Note: the PDK is modified. The flow below ran on IHP SG13G2 with a modified .lib file, in which the cells' delays, pin capacitances and power were randomly rescaled. The results are therefore not those of the original IHP SG13G2. The other PDK files (.lef, .gds, wire RC) are unchanged.

### src/rtl/tx_slot_scheduler_if.sv
// Requester handshake and transmitter slot bus of the TX slot scheduler.
// master: requester / transmitter side; slave: the scheduler itself.
interface tx_slot_scheduler_if;
  logic [3:0]  i_req_valid;
  logic [51:0] i_req_data;
  logic [3:0]  o_req_ready;
  logic [15:0] o_tx_data1;
  logic [15:0] o_tx_data2;
  logic [1:0]  o_slot_fill;

  modport master (
    output i_req_valid, i_req_data,
    input  o_req_ready, o_tx_data1, o_tx_data2, o_slot_fill
  );

  modport slave (
    input  i_req_valid, i_req_data,
    output o_req_ready, o_tx_data1, o_tx_data2, o_slot_fill
  );
endinterface

### src/rtl/tx_slot_scheduler.sv
// Round-robin scheduler filling the two 16-bit payload slots of the serial
// transmitter from 4 requesters once per K28.5 frame. Slots clear on the
// frame strobe, filling stops on SFP fault, and a watchdog flags a missing
// frame strobe.
module tx_slot_scheduler #(
  parameter int unsigned SYNC_TIMEOUT = 16383
) (
  input  logic                 i_clk,
  input  logic                 i_res_n,
  input  logic                 i_frame_sync,
  input  logic                 i_sfp_tx_flt,
  tx_slot_scheduler_if.slave   bus,
  output logic                 o_sync_lost
);

  typedef enum logic [1:0] {
    WAIT_SYNC = 2'd0,
    FILL1     = 2'd1,
    FILL2     = 2'd2,
    DONE      = 2'd3
  } state_t;

  localparam logic [13:0] CNT_MAX = '1;

  state_t      r_state;
  state_t      w_state_nxt;
  logic [1:0]  r_ptr;
  logic [1:0]  w_win;
  logic        w_any;
  logic        w_grant;
  logic [3:0]  w_ready;
  logic [12:0] w_pay;
  logic [15:0] w_word;
  logic [15:0] r_tx_data1;
  logic [15:0] r_tx_data2;
  logic [1:0]  r_slot_fill;
  logic [13:0] r_sync_cnt;
  logic [13:0] w_sync_cnt_nxt;
  logic        r_sync_lost;

  // Round-robin pick: first valid requester after the last grant, wrapping.
  // Scanning from the farthest offset down lets the nearest one win.
  always_comb begin : arb
    logic [1:0] v_idx;
    w_any = |bus.i_req_valid;
    w_win = r_ptr + 2'd1;
    v_idx = '0;
    for (int unsigned i = 4; i >= 1; i--) begin
      v_idx = r_ptr + 2'(i);
      if (bus.i_req_valid[v_idx]) begin
        w_win = v_idx;
      end
    end
  end

  // Payload of the winner and its formatted slot word.
  always_comb begin
    w_pay  = bus.i_req_data[13*w_win +: 13];
    w_word = {1'b1, w_win, w_pay};
  end

  // State register.
  always_ff @(posedge i_clk or negedge i_res_n) begin
    if (!i_res_n) begin
      r_state <= WAIT_SYNC;
    end else begin
      r_state <= w_state_nxt;
    end
  end

  // Next state and grant: fault beats sync, sync beats any grant.
  always_comb begin
    w_state_nxt = r_state;
    w_grant     = 1'b0;
    if (i_sfp_tx_flt) begin
      w_state_nxt = WAIT_SYNC;
    end else if (i_frame_sync) begin
      w_state_nxt = FILL1;
    end else begin
      case (r_state)
        FILL1: begin
          if (w_any) begin
            w_grant     = 1'b1;
            w_state_nxt = FILL2;
          end
        end
        FILL2: begin
          if (w_any) begin
            w_grant     = 1'b1;
            w_state_nxt = DONE;
          end
        end
        default: begin
          w_state_nxt = r_state;
        end
      endcase
    end
    w_ready = w_grant ? (4'b0001 << w_win) : '0;
  end

  // Slot registers, fill flags and round-robin pointer.
  always_ff @(posedge i_clk or negedge i_res_n) begin
    if (!i_res_n) begin
      r_tx_data1  <= '0;
      r_tx_data2  <= '0;
      r_slot_fill <= '0;
      r_ptr       <= 2'd3;
    end else if (i_sfp_tx_flt || i_frame_sync) begin
      r_tx_data1  <= '0;
      r_tx_data2  <= '0;
      r_slot_fill <= '0;
    end else if (w_grant) begin
      r_ptr <= w_win;
      if (r_state == FILL1) begin
        r_tx_data1     <= w_word;
        r_slot_fill[0] <= 1'b1;
      end else begin
        r_tx_data2     <= w_word;
        r_slot_fill[1] <= 1'b1;
      end
    end
  end

  // Frame-strobe watchdog counter, saturating.
  always_comb begin
    if (i_frame_sync) begin
      w_sync_cnt_nxt = '0;
    end else if (r_sync_cnt == CNT_MAX) begin
      w_sync_cnt_nxt = r_sync_cnt;
    end else begin
      w_sync_cnt_nxt = r_sync_cnt + 14'd1;
    end
  end

  // Watchdog registers; the flag tracks the counter value it is stored with.
  always_ff @(posedge i_clk or negedge i_res_n) begin
    if (!i_res_n) begin
      r_sync_cnt  <= '0;
      r_sync_lost <= 1'b0;
    end else begin
      r_sync_cnt  <= w_sync_cnt_nxt;
      r_sync_lost <= (32'(w_sync_cnt_nxt) >= SYNC_TIMEOUT);
    end
  end

  assign bus.o_req_ready = w_ready;
  assign bus.o_tx_data1  = r_tx_data1;
  assign bus.o_tx_data2  = r_tx_data2;
  assign bus.o_slot_fill = r_slot_fill;
  assign o_sync_lost     = r_sync_lost;

endmodule

### src/flat_wrapper.sv
// flat-port wrapper written by rule: the top's interface ports become plain ports
module tx_slot_scheduler_flat 
#(
  parameter int unsigned SYNC_TIMEOUT = 16383
)
  (i_clk, i_res_n, i_frame_sync, i_sfp_tx_flt, o_sync_lost, bus_i_req_valid, bus_i_req_data, bus_o_req_ready, bus_o_tx_data1, bus_o_tx_data2, bus_o_slot_fill);
  tx_slot_scheduler_if bus_i ();
  input  logic i_clk;
  input  logic i_res_n;
  input  logic i_frame_sync;
  input  logic i_sfp_tx_flt;
  output logic o_sync_lost;
  input wire logic [$bits(bus_i.i_req_valid)-1:0] bus_i_req_valid;
  input wire logic [$bits(bus_i.i_req_data)-1:0] bus_i_req_data;
  output wire logic [$bits(bus_i.o_req_ready)-1:0] bus_o_req_ready;
  output wire logic [$bits(bus_i.o_tx_data1)-1:0] bus_o_tx_data1;
  output wire logic [$bits(bus_i.o_tx_data2)-1:0] bus_o_tx_data2;
  output wire logic [$bits(bus_i.o_slot_fill)-1:0] bus_o_slot_fill;
  assign bus_i.i_req_valid = bus_i_req_valid;
  assign bus_i.i_req_data = bus_i_req_data;
  assign bus_o_req_ready = bus_i.o_req_ready;
  assign bus_o_tx_data1 = bus_i.o_tx_data1;
  assign bus_o_tx_data2 = bus_i.o_tx_data2;
  assign bus_o_slot_fill = bus_i.o_slot_fill;
  tx_slot_scheduler #(.SYNC_TIMEOUT(SYNC_TIMEOUT)) u_core (.i_clk(i_clk), .i_res_n(i_res_n), .i_frame_sync(i_frame_sync), .i_sfp_tx_flt(i_sfp_tx_flt), .bus(bus_i), .o_sync_lost(o_sync_lost));
endmodule
### config.mk
export PLATFORM = ihp-sg13g2
export DESIGN_NAME = tx_slot_scheduler_flat
export DESIGN_NICKNAME = d
export VERILOG_FILES = /design/src/rtl/tx_slot_scheduler_if.sv /design/src/rtl/tx_slot_scheduler.sv /design/src/flat_wrapper.sv
export SDC_FILE = /design/constraint.sdc
export NUM_CORES = 1
export LEC_CHECK = 0
export BUFFER_PORTS_ARGS = -buffer_cell sg13g2_buf_2
export CAP_MARGIN = 10
export CORE_UTILIZATION = 40
export CTS_BUF_LIST = sg13g2_buf_4
export CTS_CLUSTER_SIZE = 6
export DETAILED_ROUTE_END_ITERATION = 16
export LIB_FILES = /design/modified/sg13g2_stdcell_typ_1p20V_25C.lib
export PLACE_DENSITY = 0.66
export SYNTH_ARGS = -nofsm -noshare
export SYNTH_HDL_FRONTEND = slang
export SYNTH_SLANG_ARGS = --single-unit
### constraint.sdc
create_clock -name i_clk -period 4.4 [get_ports i_clk]
set_clock_uncertainty 0.2 [all_clocks]
set_input_delay 0.88 -clock i_clk [delete_from_list [all_inputs] [get_ports i_clk]]
set_output_delay 0.88 -clock i_clk [all_outputs]
set_load 0.02 [all_outputs]
### ihp-sg13g2_excerpts/config.mk
# Some lines of ihp-sg13g2/config.mk
# The design's config.mk overrides what is set with ?=.
export DONT_USE_CELLS += \
sg13g2_lgcp_1 \
sg13g2_sighold \
sg13g2_slgcp_1 \
sg13g2_dfrbp_2
export IO_PLACER_V ?= Metal2
export IO_PLACER_H ?= Metal3
export MIN_ROUTING_LAYER    ?= Metal2
export MAX_ROUTING_LAYER    ?= Metal5
### ihp-sg13g2_excerpts/tech.lef
# Some lines of ihp-sg13g2/lef/sg13g2_tech.lef
LAYER Metal2
  TYPE ROUTING ;
  DIRECTION VERTICAL ;
  PITCH 0.48 ;
  WIDTH 0.20 ;
END Metal2
LAYER Metal3
  TYPE ROUTING ;
  DIRECTION HORIZONTAL ;
  PITCH 0.42 ;
  WIDTH 0.20 ;
END Metal3
LAYER Metal4
  TYPE ROUTING ;
  DIRECTION VERTICAL ;
  PITCH 0.48 ;
  WIDTH 0.20 ;
END Metal4
LAYER Metal5
  TYPE ROUTING ;
  DIRECTION HORIZONTAL ;
  PITCH 0.42 ;
  WIDTH 0.20 ;
END Metal5
# Some lines of ihp-sg13g2/lef/sg13g2_stdcell.lef
SITE CoreSite
  CLASS CORE ;
  SIZE 0.48 BY 3.78 ;
END CoreSite
### ihp-sg13g2_excerpts/setRC.tcl
# Some lines of ihp-sg13g2/setRC.tcl
# Resistance in kohm and capacitance in pF, per um of wire. Final timing uses extracted values instead.
set_layer_rc -layer Metal2 -resistance 2.53519E-03 -capacitance 1.69121E-04
set_layer_rc -layer Metal3 -resistance 1.54329E-03 -capacitance 1.82832E-04
set_layer_rc -layer Metal4 -resistance 6.31424E-04 -capacitance 1.66454E-04
set_layer_rc -layer Metal5 -resistance 6.84051E-04 -capacitance 8.57431E-05
set_wire_rc -signal -resistance 2.07259E-03 -capacitance 1.73072E-04
set_wire_rc -clock -resistance 2.48603E-03 -capacitance 1.44812E-04
### ihp-sg13g2_excerpts/modified/cells.lib
/* modified .lib: these are not the original PDK's values */
/* Excerpt of the modified library that the flow read. It holds, for a selection of cell families,
   the type with the most total area after synthesis of run 1. Some cells of the worst setup path
   after synthesis of run 1 are included. Delay tables are given for some arcs of that path, cut to
   the rows and columns near its slews and loads. Further tables are examples, with their first few
   index points only. Other cells, attributes and tables are omitted. */
/* /design/modified/sg13g2_stdcell_typ_1p20V_25C.lib (modified) */
library (sg13g2_stdcell_typ_1p20V_25C) {
  delay_model : table_lookup;
  capacitive_load_unit (1,pf);
  leakage_power_unit : "1pW";
  time_unit : "1ns";
  voltage_unit : "1V";
  nom_voltage : 1.2;
  power_lut_template (POWER_7x7ds1) {
    variable_1 : input_transition_time;
    variable_2 : total_output_net_capacitance;
  }
  lu_table_template (TIMING_DELAY_7x7ds1) {
    variable_1 : input_net_transition;
    variable_2 : total_output_net_capacitance;
  }
  power_lut_template (passive_POWER_7x1ds1) {
    variable_1 : input_transition_time;
  }
  cell (sg13g2_a22oi_1) {
    area : 10.8486;
    cell_leakage_power : 161.083;
    pin (Y) {
      direction : "output";
      function : "!((A1*A2)+(B1*B2))";
      max_capacitance : 0.3;
      timing () {
        related_pin : "A1";
        timing_sense : negative_unate;
        timing_type : combinational;
        cell_rise (TIMING_DELAY_7x7ds1) {
          index_1 ("0.0186, 0.0966");
          index_2 ("0.001, 0.0234");
          values ( \
            "0.0492085, 0.16885", \
            "0.0746455, 0.199159" \
          );
        }
      }
    }
    pin (A1) {
      direction : "input";
      capacitance : 0.00273118;
    }
    pin (A2) {
      direction : "input";
      capacitance : 0.00272421;
    }
    pin (B1) {
      direction : "input";
      capacitance : 0.00267333;
    }
    pin (B2) {
      direction : "input";
      capacitance : 0.00265354;
    }
  }
  cell (sg13g2_and3_1) {
    area : 12.7008;
    cell_leakage_power : 156.928;
    pin (X) {
      direction : "output";
      function : "(A*B*C)";
      max_capacitance : 0.3;
      timing () {
        related_pin : "A";
        timing_sense : positive_unate;
        timing_type : combinational;
        cell_rise (TIMING_DELAY_7x7ds1) {
          index_1 ("0.0186, 0.0966");
          index_2 ("0.001, 0.0234, 0.039");
          values ( \
            "0.114174, 0.210195, 0.266028", \
            "0.154559, 0.251229, 0.307428" \
          );
        }
      }
    }
    pin (A) {
      direction : "input";
      capacitance : 0.00251036;
    }
    pin (B) {
      direction : "input";
      capacitance : 0.00248927;
    }
    pin (C) {
      direction : "input";
      capacitance : 0.00249726;
    }
  }
  cell (sg13g2_buf_1) {
    area : 7.2576;
    cell_leakage_power : 60.6744;
    pin (X) {
      direction : "output";
      function : "A";
      max_capacitance : 0.3;
      timing () {
        related_pin : "A";
        timing_sense : positive_unate;
        timing_type : combinational;
        cell_fall (TIMING_DELAY_7x7ds1) {
          index_1 ("0.0186, 0.0966, 0.174");
          index_2 ("0.0234, 0.039, 0.0648");
          values ( \
            "0.111128, 0.147057, 0.206173", \
            "0.1464, 0.182398, 0.241561", \
            "0.168368, 0.204478, 0.263798" \
          );
        }
      }
    }
    pin (A) {
      direction : "input";
      capacitance : 0.00221812;
    }
  }
  cell (sg13g2_dfrbpq_1) {
    area : 48.9888;
    cell_leakage_power : 398.202;
    pin (Q) {
      direction : "output";
      function : "IQ";
      max_capacitance : 0.3;
      timing () {
        related_pin : "CLK";
        timing_sense : non_unate;
        timing_type : rising_edge;
        cell_rise (TIMING_DELAY_7x7ds1) {
          index_1 ("0.0186, 0.0966");
          index_2 ("0.001, 0.0234, 0.039");
          values ( \
            "0.214147, 0.303532, 0.362875", \
            "0.26562, 0.355792, 0.415294" \
          );
        }
      }
    }
    pin (CLK) {
      direction : "input";
      capacitance : 0.00238192;
      internal_power () {
        rise_power (passive_POWER_7x1ds1) {
          index_1 ("0.0186, 0.0966");
          values ( \
            "0.00983165, 0.00948784" \
          );
        }
      }
    }
    pin (D) {
      direction : "input";
      capacitance : 0.00122087;
    }
    pin (RESET_B) {
      direction : "input";
      capacitance : 0.00437453;
    }
    ff (IQ,IQN) {
      clear : "RESET_B'";
      clocked_on : "CLK";
      next_state : "D";
    }
  }
  cell (sg13g2_inv_1) {
    area : 5.4432;
    cell_leakage_power : 35.9118;
    pin (Y) {
      direction : "output";
      function : "!(A)";
      max_capacitance : 0.3;
      timing () {
        related_pin : "A";
        timing_sense : negative_unate;
        timing_type : combinational;
        cell_rise (TIMING_DELAY_7x7ds1) {
          index_1 ("0.0186, 0.0966, 0.174");
          index_2 ("0.001, 0.0234, 0.039");
          values ( \
            "0.0199478, 0.08235, 0.124293", \
            "0.0386384, 0.123558, 0.167172", \
            "0.0479755, 0.156199, 0.2049" \
          );
        }
      }
    }
    pin (A) {
      direction : "input";
      capacitance : 0.00309685;
    }
  }
  cell (sg13g2_mux2_1) {
    area : 18.144;
    cell_leakage_power : 280.826;
    pin (X) {
      direction : "output";
      function : "(!S*A0)+(S*A1)";
      max_capacitance : 0.3;
      timing () {
        related_pin : "A0";
        timing_sense : positive_unate;
        timing_type : combinational;
        cell_rise (TIMING_DELAY_7x7ds1) {
          index_1 ("0.0186, 0.0966");
          index_2 ("0.001, 0.0234, 0.039");
          values ( \
            "0.0878716, 0.166418, 0.21579", \
            "0.127371, 0.206288, 0.255768" \
          );
        }
      }
      internal_power () {
        related_pin : "S";
        rise_power (POWER_7x7ds1) {
          index_1 ("0.0186, 0.0966");
          index_2 ("0.001, 0.0234");
          values ( \
            "0.00853216, 0.00888993", \
            "0.0084463, 0.00878593" \
          );
        }
      }
    }
    pin (A0) {
      direction : "input";
      capacitance : 0.00286397;
    }
    pin (A1) {
      direction : "input";
      capacitance : 0.00297115;
    }
    pin (S) {
      direction : "input";
      capacitance : 0.00520182;
    }
  }
  cell (sg13g2_nand2_1) {
    area : 7.2576;
    cell_leakage_power : 88.5577;
    pin (Y) {
      direction : "output";
      function : "!(A*B)";
      max_capacitance : 0.3;
      internal_power () {
        related_pin : "B";
        rise_power (POWER_7x7ds1) {
          index_1 ("0.0186, 0.0966, 0.174");
          index_2 ("0.001, 0.0234, 0.039");
          values ( \
            "0.00149616, 0.00160932, 0.00159039", \
            "0.00137915, 0.00150491, 0.00150889", \
            "0.00146838, 0.00145761, 0.00148607" \
          );
        }
      }
    }
    pin (A) {
      direction : "input";
      capacitance : 0.00277049;
    }
    pin (B) {
      direction : "input";
      capacitance : 0.002859;
    }
  }
  cell (sg13g2_nand2b_1) {
    area : 9.072;
    pin (Y) {
      direction : "output";
      function : "!(!A_N*B)";
      max_capacitance : 0.3;
      timing () {
        related_pin : "B";
        timing_sense : negative_unate;
        timing_type : combinational;
        cell_fall (TIMING_DELAY_7x7ds1) {
          index_1 ("0.0966, 0.174, 0.3294");
          index_2 ("0.001, 0.0234");
          values ( \
            "0.0819666, 0.225074", \
            "0.101071, 0.266434", \
            "0.12597, 0.334692" \
          );
        }
      }
    }
    pin (A_N) {
      direction : "input";
      capacitance : 0.00215249;
    }
    pin (B) {
      direction : "input";
      capacitance : 0.00290436;
    }
  }
  cell (sg13g2_nor2_1) {
    area : 7.2576;
    cell_leakage_power : 75.4604;
    pin (Y) {
      direction : "output";
      function : "!(A+B)";
      max_capacitance : 0.3;
      timing () {
        related_pin : "B";
        timing_sense : negative_unate;
        timing_type : combinational;
        cell_rise (TIMING_DELAY_7x7ds1) {
          index_1 ("0.0966, 0.174");
          index_2 ("0.001, 0.0234");
          values ( \
            "0.0682324, 0.23773", \
            "0.0826888, 0.276645" \
          );
        }
      }
    }
    pin (A) {
      direction : "input";
      capacitance : 0.00364882;
    }
    pin (B) {
      direction : "input";
      capacitance : 0.00350287;
    }
  }
  cell (sg13g2_nor3_1) {
    area : 9.072;
    pin (Y) {
      direction : "output";
      function : "!(A+B+C)";
      max_capacitance : 0.3;
      timing () {
        related_pin : "B";
        timing_sense : negative_unate;
        timing_type : combinational;
        cell_rise (TIMING_DELAY_7x7ds1) {
          index_1 ("0.0966, 0.174, 0.3294");
          index_2 ("0.001, 0.0234");
          values ( \
            "0.112885, 0.349706", \
            "0.131535, 0.380406", \
            "0.156126, 0.439014" \
          );
        }
      }
    }
    pin (A) {
      direction : "input";
      capacitance : 0.00361318;
    }
    pin (B) {
      direction : "input";
      capacitance : 0.00362671;
    }
    pin (C) {
      direction : "input";
      capacitance : 0.00347851;
    }
  }
  cell (sg13g2_o21ai_1) {
    area : 9.072;
    cell_leakage_power : 94.98;
    pin (Y) {
      direction : "output";
      function : "!((A1+A2)*B1)";
      max_capacitance : 0.3;
      timing () {
        related_pin : "A1";
        timing_sense : negative_unate;
        timing_type : combinational;
        cell_rise (TIMING_DELAY_7x7ds1) {
          index_1 ("0.0186, 0.0966");
          index_2 ("0.001, 0.0234, 0.039");
          values ( \
            "0.0895676, 0.29966, 0.443519", \
            "0.127767, 0.343083, 0.48732" \
          );
        }
      }
    }
    pin (A1) {
      direction : "input";
      capacitance : 0.00306811;
    }
    pin (A2) {
      direction : "input";
      capacitance : 0.00303995;
    }
    pin (B1) {
      direction : "input";
      capacitance : 0.00292076;
    }
  }
  cell (sg13g2_or2_1) {
    area : 9.072;
    cell_leakage_power : 127.533;
    pin (X) {
      direction : "output";
      function : "(A+B)";
      max_capacitance : 0.3;
      timing () {
        related_pin : "A";
        timing_sense : positive_unate;
        timing_type : combinational;
        cell_fall (TIMING_DELAY_7x7ds1) {
          index_1 ("0.0186, 0.0966");
          index_2 ("0.001, 0.0234");
          values ( \
            "0.0880919, 0.149507", \
            "0.115984, 0.17818" \
          );
        }
      }
    }
    pin (A) {
      direction : "input";
      capacitance : 0.00244406;
    }
    pin (B) {
      direction : "input";
      capacitance : 0.00227415;
    }
  }
  cell (sg13g2_xnor2_1) {
    area : 14.5152;
    cell_leakage_power : 227.877;
    pin (Y) {
      direction : "output";
      function : "!(A^B)";
      max_capacitance : 0.3;
      timing () {
        related_pin : "A";
        timing_sense : non_unate;
        timing_type : combinational;
        cell_rise (TIMING_DELAY_7x7ds1) {
          index_1 ("0.0186, 0.0966");
          index_2 ("0.001, 0.0234, 0.039");
          values ( \
            "0.069627, 0.238611, 0.353724", \
            "0.10488, 0.279786, 0.395365" \
          );
        }
      }
    }
    pin (A) {
      direction : "input";
      capacitance : 0.00528448;
    }
    pin (B) {
      direction : "input";
      capacitance : 0.00478301;
    }
  }
}
(results with the modified .lib)
# ---- Word level (Yosys, flattened, before mapping)
# Index checks and enable logic that the tools add are counted.
dict set report totals {
  reg_bits 53
  in_bits 60
  output_inout_bits 39
  word_cells 71
}
dict set report op_classes {
  bitwise 1
  reduce_logical 10
  n_lt_le_gt_ge 5
  muxes 34
  n_shift 2
  n_addsub 4
  eq_ne 6
  multipliers 1
}
# cell count
set op_table {}
lappend op_table {{$mux W16} 6}
lappend op_table {{$shiftx A52 B7 Y13} 1}
lappend op_table {{$mux W14} 2}
lappend op_table {{$mux W2} 10}
lappend op_table {{$add A14 B1 Y14 const B} 1}
lappend op_table {{$eq A14 B14 Y1 const B} 1}
lappend op_table {{$ge A14 B14 Y1 const B} 1}
lappend op_table {{$lt A2 B3 Y1 const B} 4}
lappend op_table {{$mux W1} 10}
lappend op_table {{$bmux W1 S2} 4}
lappend op_table {{$ne A4 B3 Y1 const B} 2}
lappend op_table {{$mul A4 B2 Y6 const A} 1}
lappend op_table {{$reduce_and A2 Y1} 3}
lappend op_table {{$add A2 B2 Y2 const B} 2}
lappend op_table {{$mux W4} 1}
lappend op_table {{$pmux W2 S2} 1}
lappend op_table {{$reduce_bool A2 Y1} 2}
lappend op_table {{$reduce_bool A4 Y1} 1}
lappend op_table {{$reduce_or A4 Y1} 1}
lappend op_table {{$shl A1 B2 Y4 const A} 1}
lappend op_table {{$reduce_and A3 Y1} 1}
lappend op_table {{$add A2 B1 Y2 const B} 1}
lappend op_table {{$eq A2 B1 Y1 const B} 1}
lappend op_table {{$eq A2 B2 Y1 const B} 1}
lappend op_table {{other kinds (4)} 4}

# ---- Depth between registers and ports, before layout
# Gate-level depths: netlist of run 1.
dict set report logic_depth {
  depth_word 11
  ltp_mapped 8
  mapped_depth_nobuf 6
}

# ---- Worst setup path before layout of run 1
# Ideal clock, no wire load.
dict set report synth_path {
  kind {input -> output}
  start {input port i_frame_sync}
  end {output port bus_o_req_ready[0]}
  path_buffers 2
  arrival_ns 1.976
  setup_slack_ns 1.344
  required_ns 3.320
  stages 6
  path_cell_list {buf_1 > or2_1 > buf_1 > nor3_1 > nand2b_1 > nor2_1}
}
dict set report synth_via {
  elab_chain_cells 3
}
# item line
set synth_rtl {}
lappend synth_rtl {{from (decl)} flat_wrapper.sv:10} ;# input logic i_frame_sync;
lappend synth_rtl {{$mux W1} tx_slot_scheduler.sv:77} ;# end else if (i_frame_sync) begin
lappend synth_rtl {{$mux W1} tx_slot_scheduler.sv:75} ;# if (i_sfp_tx_flt) begin
lappend synth_rtl {{$mux W4} tx_slot_scheduler.sv:98} ;# w_ready = w_grant ? (4'b0001 << w_win) : '0;
lappend synth_rtl {{to (decl)} flat_wrapper.sv:15} ;# output wire logic [$bits(bus_i.o_req_ready)-1:0] bus_o_req_ready;
# No other way between the ends.

# ---- Worst setup path after layout of run 1
dict set report layout_path {
  start {input port bus_i_req_valid[1]}
  end {output port bus_o_req_ready[1]}
}
dict set report layout_via {
  elab_chain_cells 8
}
# item line
set layout_rtl {}
lappend layout_rtl {{from (decl)} flat_wrapper.sv:13} ;# input wire logic [$bits(bus_i.i_req_valid)-1:0] bus_i_req_valid;
lappend layout_rtl {{$bmux W1 S2} tx_slot_scheduler.sv:50} ;# if (bus.i_req_valid[v_idx]) begin
lappend layout_rtl {{$mux W1 (implied by the code)} tx_slot_scheduler.sv:50}
lappend layout_rtl {{$mux W2 (4 in series)} tx_slot_scheduler.sv:50}
lappend layout_rtl {{$shl A1 B2 Y4} tx_slot_scheduler.sv:98}
lappend layout_rtl {{$mux W4 *} tx_slot_scheduler.sv:98}
# Mark *: on every way between the ends. The rest lies on a longest branch, timed or not. The select of a mux whose other input is x is not followed.

# ---- Cells and area after synthesis of run 1, for the excerpt's cell types
# lib_cell count area_um2
set synth_cells_by_type {}
lappend synth_cells_by_type {dfrbpq_1 51 2498.4}
lappend synth_cells_by_type {mux2_1 27 489.9}
lappend synth_cells_by_type {nand2_1 61 442.7}
lappend synth_cells_by_type {a22oi_1 27 292.9}
lappend synth_cells_by_type {nor2_1 16 116.1}
lappend synth_cells_by_type {buf_1 14 101.6}
lappend synth_cells_by_type {o21ai_1 9 81.6}
lappend synth_cells_by_type {xnor2_1 5 72.6}
lappend synth_cells_by_type {inv_1 11 59.9}
lappend synth_cells_by_type {and3_1 4 50.8}
lappend synth_cells_by_type {nand2b_1 5 45.4}
lappend synth_cells_by_type {nor3_1 5 45.4}
lappend synth_cells_by_type {or2_1 1 9.1}
lappend synth_cells_by_type {{other types (16)} 56 611.5}
lappend synth_cells_by_type {total 292 4917.8}

# ---- Slew, load and delay along the worst setup path after synthesis of run 1
# Ideal clock, no wire load.
dict set report synth_launch {
  kind {input -> output}
  input_arrival_ns 0.8800
}
# lib_cell pins edge_in_out input_transition_ns fanout output_load_pF cell_delay_ns out_arrival_ns
set synth_path_arcs {}
lappend synth_path_arcs {buf_1 A->X fall->fall 0.0000 8 0.0248 0.1060 0.9860}
lappend synth_path_arcs {or2_1 A->X fall->fall 0.0865 2 0.0090 0.1344 1.1205}
lappend synth_path_arcs {buf_1 A->X fall->fall 0.0434 10 0.0331 0.1447 1.2652}
lappend synth_path_arcs {nor3_1 B->Y fall->rise 0.1120 5 0.0168 0.2856 1.5508}
lappend synth_path_arcs {nand2b_1 B->Y rise->fall 0.2897 3 0.0097 0.1961 1.7468}
lappend synth_path_arcs {nor2_1 B->Y fall->rise 0.1348 1 0.0200 0.2294 1.9762}
dict set report synth_capture {
  arrival_ns 1.9762
  required_ns 3.3200
  setup_slack_ns 1.3438
}

(results with the modified .lib)
==> metrics.md, run 1 <==
| Metric | Value |
|---|---|
| Status | `complete, no violations` |
| Reg-to-reg startpoint | `u_core.r_ptr[0]` |
| Logic pwr share | `0.225` |
| Synth Net Count | `352` |
| Root buf cell | `buf_4` |
| Netlist cell types | `29` |
| Int Power | `approximately 760 µW` |
| Max H-tree Level | `3` |
| Setup crit start kind | `input pin` |
| Via Count | `approximately 2.4k` |
| Pins over their fanout limit | `0` |
| CTS hold repair buffers | `0` |
| Die extent in x | `approximately 150 µm` |
| # IOs | `99` |
| Area grow syn2layout | `21.7%` |
| Final Cycle Share | `0.712` |
| Overflow after GRT | `0` |
| CP startpoint | `bus_i_req_valid[1]` |
| Fin crit period | `3.13 ns` |
| Vias in the first global route | `around 2.6k` |
| Fmax | `around 320 MHz` |
| Leakage | `approximately 300 nW` |
| Dpl cell area | `roughly 0.0058 mm²` |
| Crit-path max FO | `8` |
| Setup crit end | `bus_o_req_ready[1]` |
| Final worst setup slack | `around 1.3 ns` |
| Mapped Cells | `about 290` |
| Commonest non-fill, non-tap cell in the layout | `buf_2` |
| Share of layout cells above drive strength 1 | `0.275` |
| DRT iter0 DRCs | `around 250` |
| Drt wl/cell | `roughly 27 µm` |
| Net Sw Frac | `0.233` |
| Warnings, synthesis | `1` |
| GRT Util Overall | `0.0695` |
| Reg power frac | `0.607` |
| #FFs+latches synth | `just over 50` |
| Largest net degree at the start of global routing | `9` |
| Worst-path clk slew | `about 0.050 ns` |
| Resize count post-CTS | `0` |
| NumNets Final | `465` |
| HPWL after DPL | `between 8000 and 9000 µm` |
| Worst reg2reg endpoint | `u_core.bus.o_tx_data2[4]` |
| RSZ-0062 raised after global routing | `no` |
| # Taps | `0` |
| Detail Route Antenna Nets | `0` |
| Worst reg2reg path depth | `8` |
| Mapped Avg Cell Area | `approximately 17 µm²` |
| I/O Buffers | `roughly 100` |
| Crit Path Class | `in2out` |
| Storage cell area | `about 0.0025 mm²` |
| Die area | `0.0213 mm²` |
| Maxcap violations | `0` |
| Max-slew violation count | `0` |
| Routability congestion estimate | `~0.55` |
| Clock power share | `0.168` |
| Post-CTS Setup Bufs | `0` |
| VDD IR-drop max | `1640 µV` |
| Critical Path Sink Type | `output pin` |
| Dpl ws | `1.26 ns` |
| Commonest non-fill, non-tap cells in the layout | `buf_2, nand2_1, dfrbpq_1` |
| Fillers | `719` |
| Register area share after synthesis | `0.508` |
| Worst-Skew Late Latency | `roughly 0.24 ns` |
| Ant. Diodes | `0` |
| Setup_tns | `0 ns` |
| Multi-input gate area | `between 0.002 and 0.0025 mm²` |
| Sw Pwr | `roughly 230 µW` |
| Core Rows | `28` |
| First-pass GRT wire length | `around 17000 µm` |
| Setup violators final | `0` |
| Worst Path Required | `~3.3 ns` |
| CORE AREA | `~0.012 mm²` |
| Worst reg-to-reg setup slack | `roughly 2.2 ns` |
| Antenna violations before repair | `0` |
| Initial core utilization | `0.421` |
| TritonCTS Buffers | `9` |
| Final WL | `10900 µm` |
| Mapped Area | `slightly below 0.005 mm²` |
| P per Cell Area | `approximately 170 mW/mm²` |
| Count of final hold-check violations | `0` |
| Fin util | `0.512` |
| Via density | `slightly below 6` |
| Max_slew headroom | `0.812` |
| Slew @ Worst Pin | `~0.47 ns` |
| Clock Sinks | `51` |
| Worst Hold Class | `reg2reg` |
| Die H | `roughly 150 µm` |
| Final instance area | `0.00598 mm²` |
| CTS tree | `done` |
| Detailed-route DRC error count | `0` |
| Drt pass-1 iters | `4` |
| Maximum clock insertion buffer count | `2` |
| CP arrival | `2.05 ns` |
## critical path, cell delays in order
cell     delay, ns
buf_2         0.10
and2_1        0.12
o21ai_1       0.13
nand3_1       0.45
inv_1         0.17
nor2_1        0.09
buf_2         0.11
## metrics by stage
stage | hold WS, ns | total power, mW | cells
5_1_grt | 0.226 | 1.04 | 408
3_3_place_gp | 0.177 | 0.834 | 394
2_1_floorplan | 0.163 | 0.769 | 292
6_report | 0.196 | 0.997 | 408
3_5_place_dp | 0.183 | 0.837 | 394
4_1_cts | 0.196 | 1.00 | 408
## sequential cells by signal, indices dropped and copies added, names as in the netlist
name,cells
u_core.bus.o_tx_data1,15
u_core.r_state,2
u_core.r_ptr,2
u_core.r_sync_cnt,14
u_core.bus.o_slot_fill,2
u_core.o_sync_lost,1
u_core.bus.o_tx_data2,15
## power by group through the flow
stage          Clock, mW  Sequential [mW]  Combinational, mW
6_report           0.167            0.605              0.225
5_1_grt            0.188            0.607              0.247
4_1_cts            0.170            0.605              0.226
3_5_place_dp           0            0.613              0.224
3_3_place_gp           0            0.613              0.222
2_1_floorplan          0            0.619              0.150
## Yosys cell counts
master	instances	area share
inv_1	11	0.012
nor2_1	16	0.024
nand3_1	9	0.017
buf_4	1	0.0030
nand4_1	3	0.0066
and3_2	1	0.0026
xor2_1	4	0.012
nand3b_1	1	0.0026
nor3_2	1	0.0033
nor4_1	1	0.0022
o21ai_1	9	0.017
buf_1	14	0.021
nand2b_1	5	0.0092
and4_1	3	0.0089
and3_1	4	0.010
nor4_2	2	0.0089
nor2b_1	4	0.0074
or2_1	1	0.0018
a21o_1	2	0.0052
mux2_1	27	0.10
xnor2_1	5	0.015
and2_1	2	0.0037
a21oi_1	19	0.035
buf_2	2	0.0037
dfrbpq_1	51	0.51
nor3_1	5	0.0092
a22oi_1	27	0.060
nand2b_2	1	0.0030
nand2_1	61	0.090
## routing by layer
layer	vias up	GRT usage	part of all wire	routed length, µm
Metal5	-	0	0	0
Metal1	1288	-	-	-
Metal3	32	0.120	0.48	5250
Metal4	0	0	0.012	129
Metal2	1100	0.162	0.50	5480
## area by class of cell
cell class / count / share of cell area
clock buffers: 9 / 0.0218
inverters: 11 / 0.0100
multi-input cells: 213 / 0.372
clock inverters: 5 / 0.00455
flip-flops and latches: 51 / 0.418
repair buffers: 119 / 0.174
## worst min path at each step
stage / startpoint / cells after the start / slack (ns) / end
after floorplan: u_core.r_sync_cnt[13] / 2 / 0.16 / u_core.r_sync_cnt[13]
after global placement: u_core.bus.o_tx_data2[14] / 2 / 0.18 / u_core.bus.o_tx_data2[14]
after detailed placement: u_core.bus.o_tx_data2[3] / 2 / 0.18 / u_core.bus.o_tx_data2[3]
after CTS: u_core.bus.o_tx_data2[14] / 2 / 0.20 / u_core.bus.o_tx_data2[14]
after global routing: u_core.bus.o_tx_data2[0] / 2 / 0.23 / u_core.bus.o_tx_data2[0]
final: u_core.bus.o_tx_data2[14] / 2 / 0.20 / u_core.bus.o_tx_data2[14]
## cell families after synthesis
logic type | after synthesis | synth area share
AOI/OAI and AO/OA | 57 | 0.116
buffers and inverters | 28 | 0.0395
xor gates and xnor gates | 9 | 0.0266
and+or+nand+nor | 120 | 0.210
DFF | 51 | 0.508
muxes | 27 | 0.0996
Note: power is estimated with default switching activity, not from simulation.
==> inputs of run 2 (changes only) <==
--- a/config.mk
+++ b/config.mk
@@ -12,7 +12,7 @@
 export CTS_CLUSTER_SIZE = 6
 export DETAILED_ROUTE_END_ITERATION = 16
 export LIB_FILES = /design/modified/sg13g2_stdcell_typ_1p20V_25C.lib
-export PLACE_DENSITY = 0.66
+export PLACE_DENSITY = 0.68
 export SYNTH_ARGS = -nofsm -noshare
 export SYNTH_HDL_FRONTEND = slang
 export SYNTH_SLANG_ARGS = --single-unit
==> constraint.sdc (replaced) <==
create_clock -name i_clk -period 2.65 [get_ports i_clk]
set_clock_uncertainty 0.2 [all_clocks]
set_input_delay 0.53 -clock i_clk [delete_from_list [all_inputs] [get_ports i_clk]]
set_output_delay 0.53 -clock i_clk [all_outputs]
set_load 0.02 [all_outputs]
(results with the modified .lib)
==> run 2 against run 1 <==
Sequential cell count unchanged; via count increased by 0.41%; worst hold slack got worse by 0.00065 ns; routed wire length increased by 0.67%; global-route usage about the same; combinational power increased by 66%; final cell count increased by 0.98%; final area increased by 0.79%; critical endpoint unchanged.
==> metrics.md, run 2 (same netlist as run 1, synthesis figures left out) <==
| Metric | Value |
|---|---|
| Metal2 wire length | `about 5800 µm` |
| Reg power frac | `0.608` |
| Pins over their fanout limit | `0` |
| Via density | `roughly 5.9` |
| Net Sw Frac | `0.230` |
| Routed Metal4 length | `approximately 90 µm` |
| Status | `complete, no violations` |
| HPWL after DPL | `between 8000 and 9000 µm` |
| Worst-Skew Late Latency | `0.24 ns` |
| Clock Sinks | `51` |
| Setup violators final | `0` |
| Crit Path Class | `in2out` |
| Logic pwr share | `0.226` |
| Sw Pwr | `roughly 380 µW` |
| Vias in the first global route | `2543` |
| First-pass GRT wire length | `~17000 µm` |
| Clock power share | `0.166` |
| CTS tree | `done` |
| Critical Path Sink Type | `output pin` |
| Final instance area | `0.00603 mm²` |
| TritonCTS Buffers | `9` |
| Commonest non-fill, non-tap cells in the layout | `buf_2, nand2_1, dfrbpq_1` |
| Maxcap violations | `0` |
| CORE AREA | `0.0117 mm²` |
| Dpl cell area | `0.00587 mm²` |
| Largest net degree at the start of global routing | `9` |
| NumNets Final | `approximately 470` |
| Detailed-route DRC error count | `0` |
| Int Power | `about 1.3 mW` |
| Worst Hold Class | `reg2reg` |
| CP startpoint | `bus_i_req_valid[2]` |
| Resize count post-CTS | `0` |
| Root buf cell | `buf_4` |
| Initial core utilization | `0.421` |
| Antenna violations before repair | `0` |
| Reg-to-reg startpoint | `u_core.r_sync_cnt[0]` |
| Worst-path clk slew | `0.05 ns` |
| CP arrival | `1.60 ns` |
| Core Rows | `28` |
| Final Cycle Share | `0.878` |
| Crit-path max FO | `8` |
| GRT Util Overall | `0.0691` |
| Detail Route Antenna Nets | `0` |
| Overflow after GRT | `0` |
| Fmax | `between 400 and 500 MHz` |
| Die area | `0.0213 mm²` |
| Die extent in x | `between 100 and 150 µm` |
| Max H-tree Level | `3` |
| Max_slew headroom | `0.850` |
| Total power | `about 1.7 mW` |
| # IOs | `between 90 and 100` |
| Worst reg2reg path depth | `7` |
| Worst hold start | `u_core.bus.o_slot_fill[1]` |
| CTS hold repair buffers | `0` |
| Commonest non-fill, non-tap cell in the layout | `buf_2` |
| Setup_tns | `0 ns` |
| Setup crit start kind | `input pin` |
| Fin crit period | `2.33 ns` |
| Count of final hold-check violations | `0` |
| Final WL | `about 11000 µm` |
| Hold Path Depth | `2` |
| Slew @ Worst Pin | `between 0.3 and 0.4 ns` |
| I/O Buffers | `slightly below 100` |
| P per Cell Area | `about 270 mW/mm²` |
| RSZ-0062 raised after global routing | `no` |
| # Taps | `0` |
| Routed length on Metal3 | `slightly above 5000 µm` |
| Maximum clock insertion buffer count | `2` |
| Ant. Diodes | `0` |
| Worst Path Required | `1.92 ns` |
| VDD IR-drop max | `3330 µV` |
| Max-slew violation count | `0` |
| Routability congestion estimate | `0.561` |
| DRT iter0 DRCs | `between 100 and 150` |
| Drt wl/cell | `about 27 µm` |
| Post-CTS Setup Bufs | `0` |
| Drt pass-1 iters | `4` |
| Share of layout cells above drive strength 1 | `0.277` |
| Leakage | `306 nW` |
| Area grow syn2layout | `22.6%` |
| Via Count | `roughly 2.4k` |
| Die H | `~150 µm` |
## run 2: cell count changes in the layout (fill, tap and decap cells not counted)
cell / before / now
buf_1: 21 / 23
buf_2: 98 / 99
buf_8: 0 / 1
## run 2: worst paths after layout
check	end	slack [ns]
max	bus_o_req_ready[1]	0.32
min	u_core.bus.o_slot_fill[1]	0.20
max reg2reg	u_core.r_sync_cnt[0]	0.61
min reg2reg	u_core.bus.o_slot_fill[1]	0.20
max in group asynchronous	u_core.bus.o_tx_data2[12]	1.29
min in group asynchronous	u_core.r_sync_cnt[7]	0.36
## run 2: routing by layer
layer   vias up  part of all wire  GRT usage
Metal5        -                 0          0
Metal4        0            0.0084          0
Metal3       23              0.47      0.116
Metal2     1115              0.53      0.165
Metal1     1292                 -          -
## run 2: critical path, stage by stage
cell,delay (ns)
buf_2,0.10
nor2_1,0.14
o21ai_1,0.13
and3_1,0.24
nand2b_1,0.22
nor2_1,0.11
buf_2,0.13
## run 2: power groups by stage
| stage | clock, mW | combinational [mW] | sequential (mW) |
|---|---|---|---|
| floorplan | 0 | 0.250 | 1.03 |
| detailed placement | 0 | 0.374 | 1.02 |
| CTS | 0.284 | 0.376 | 1.00 |
| finish | 0.274 | 0.374 | 1.01 |
| global placement | 0 | 0.368 | 1.02 |
| global route | 0.312 | 0.409 | 1.01 |
## run 2: through the flow
step | std cells | util | hold WS, ns | setup WS (ns)
4_1_cts | 412 | 0.516 | 0.196 | 0.316
3_3_place_gp | 398 | 0.503 | 0.174 | 0.342
2_1_floorplan | 292 | - | 0.163 | 0.294
5_1_grt | 412 | 0.516 | 0.190 | 0.194
6_report | 412 | 0.516 | 0.195 | 0.323
3_5_place_dp | 398 | 0.503 | 0.177 | 0.284
## run 2: layout make-up
| class | instances | area [µm²] |
|---|---|---|
| Fill cell | 693 | 5650 |
| Sequential cell | 51 | 2500 |
| Multi-Input combinational cell | 213 | 2230 |
| Timing Repair Buffer | 123 | 1090 |
| Clock buffer | 9 | 131 |
| Inverter | 11 | 59.9 |
| Clock inverter | 5 | 27.2 |
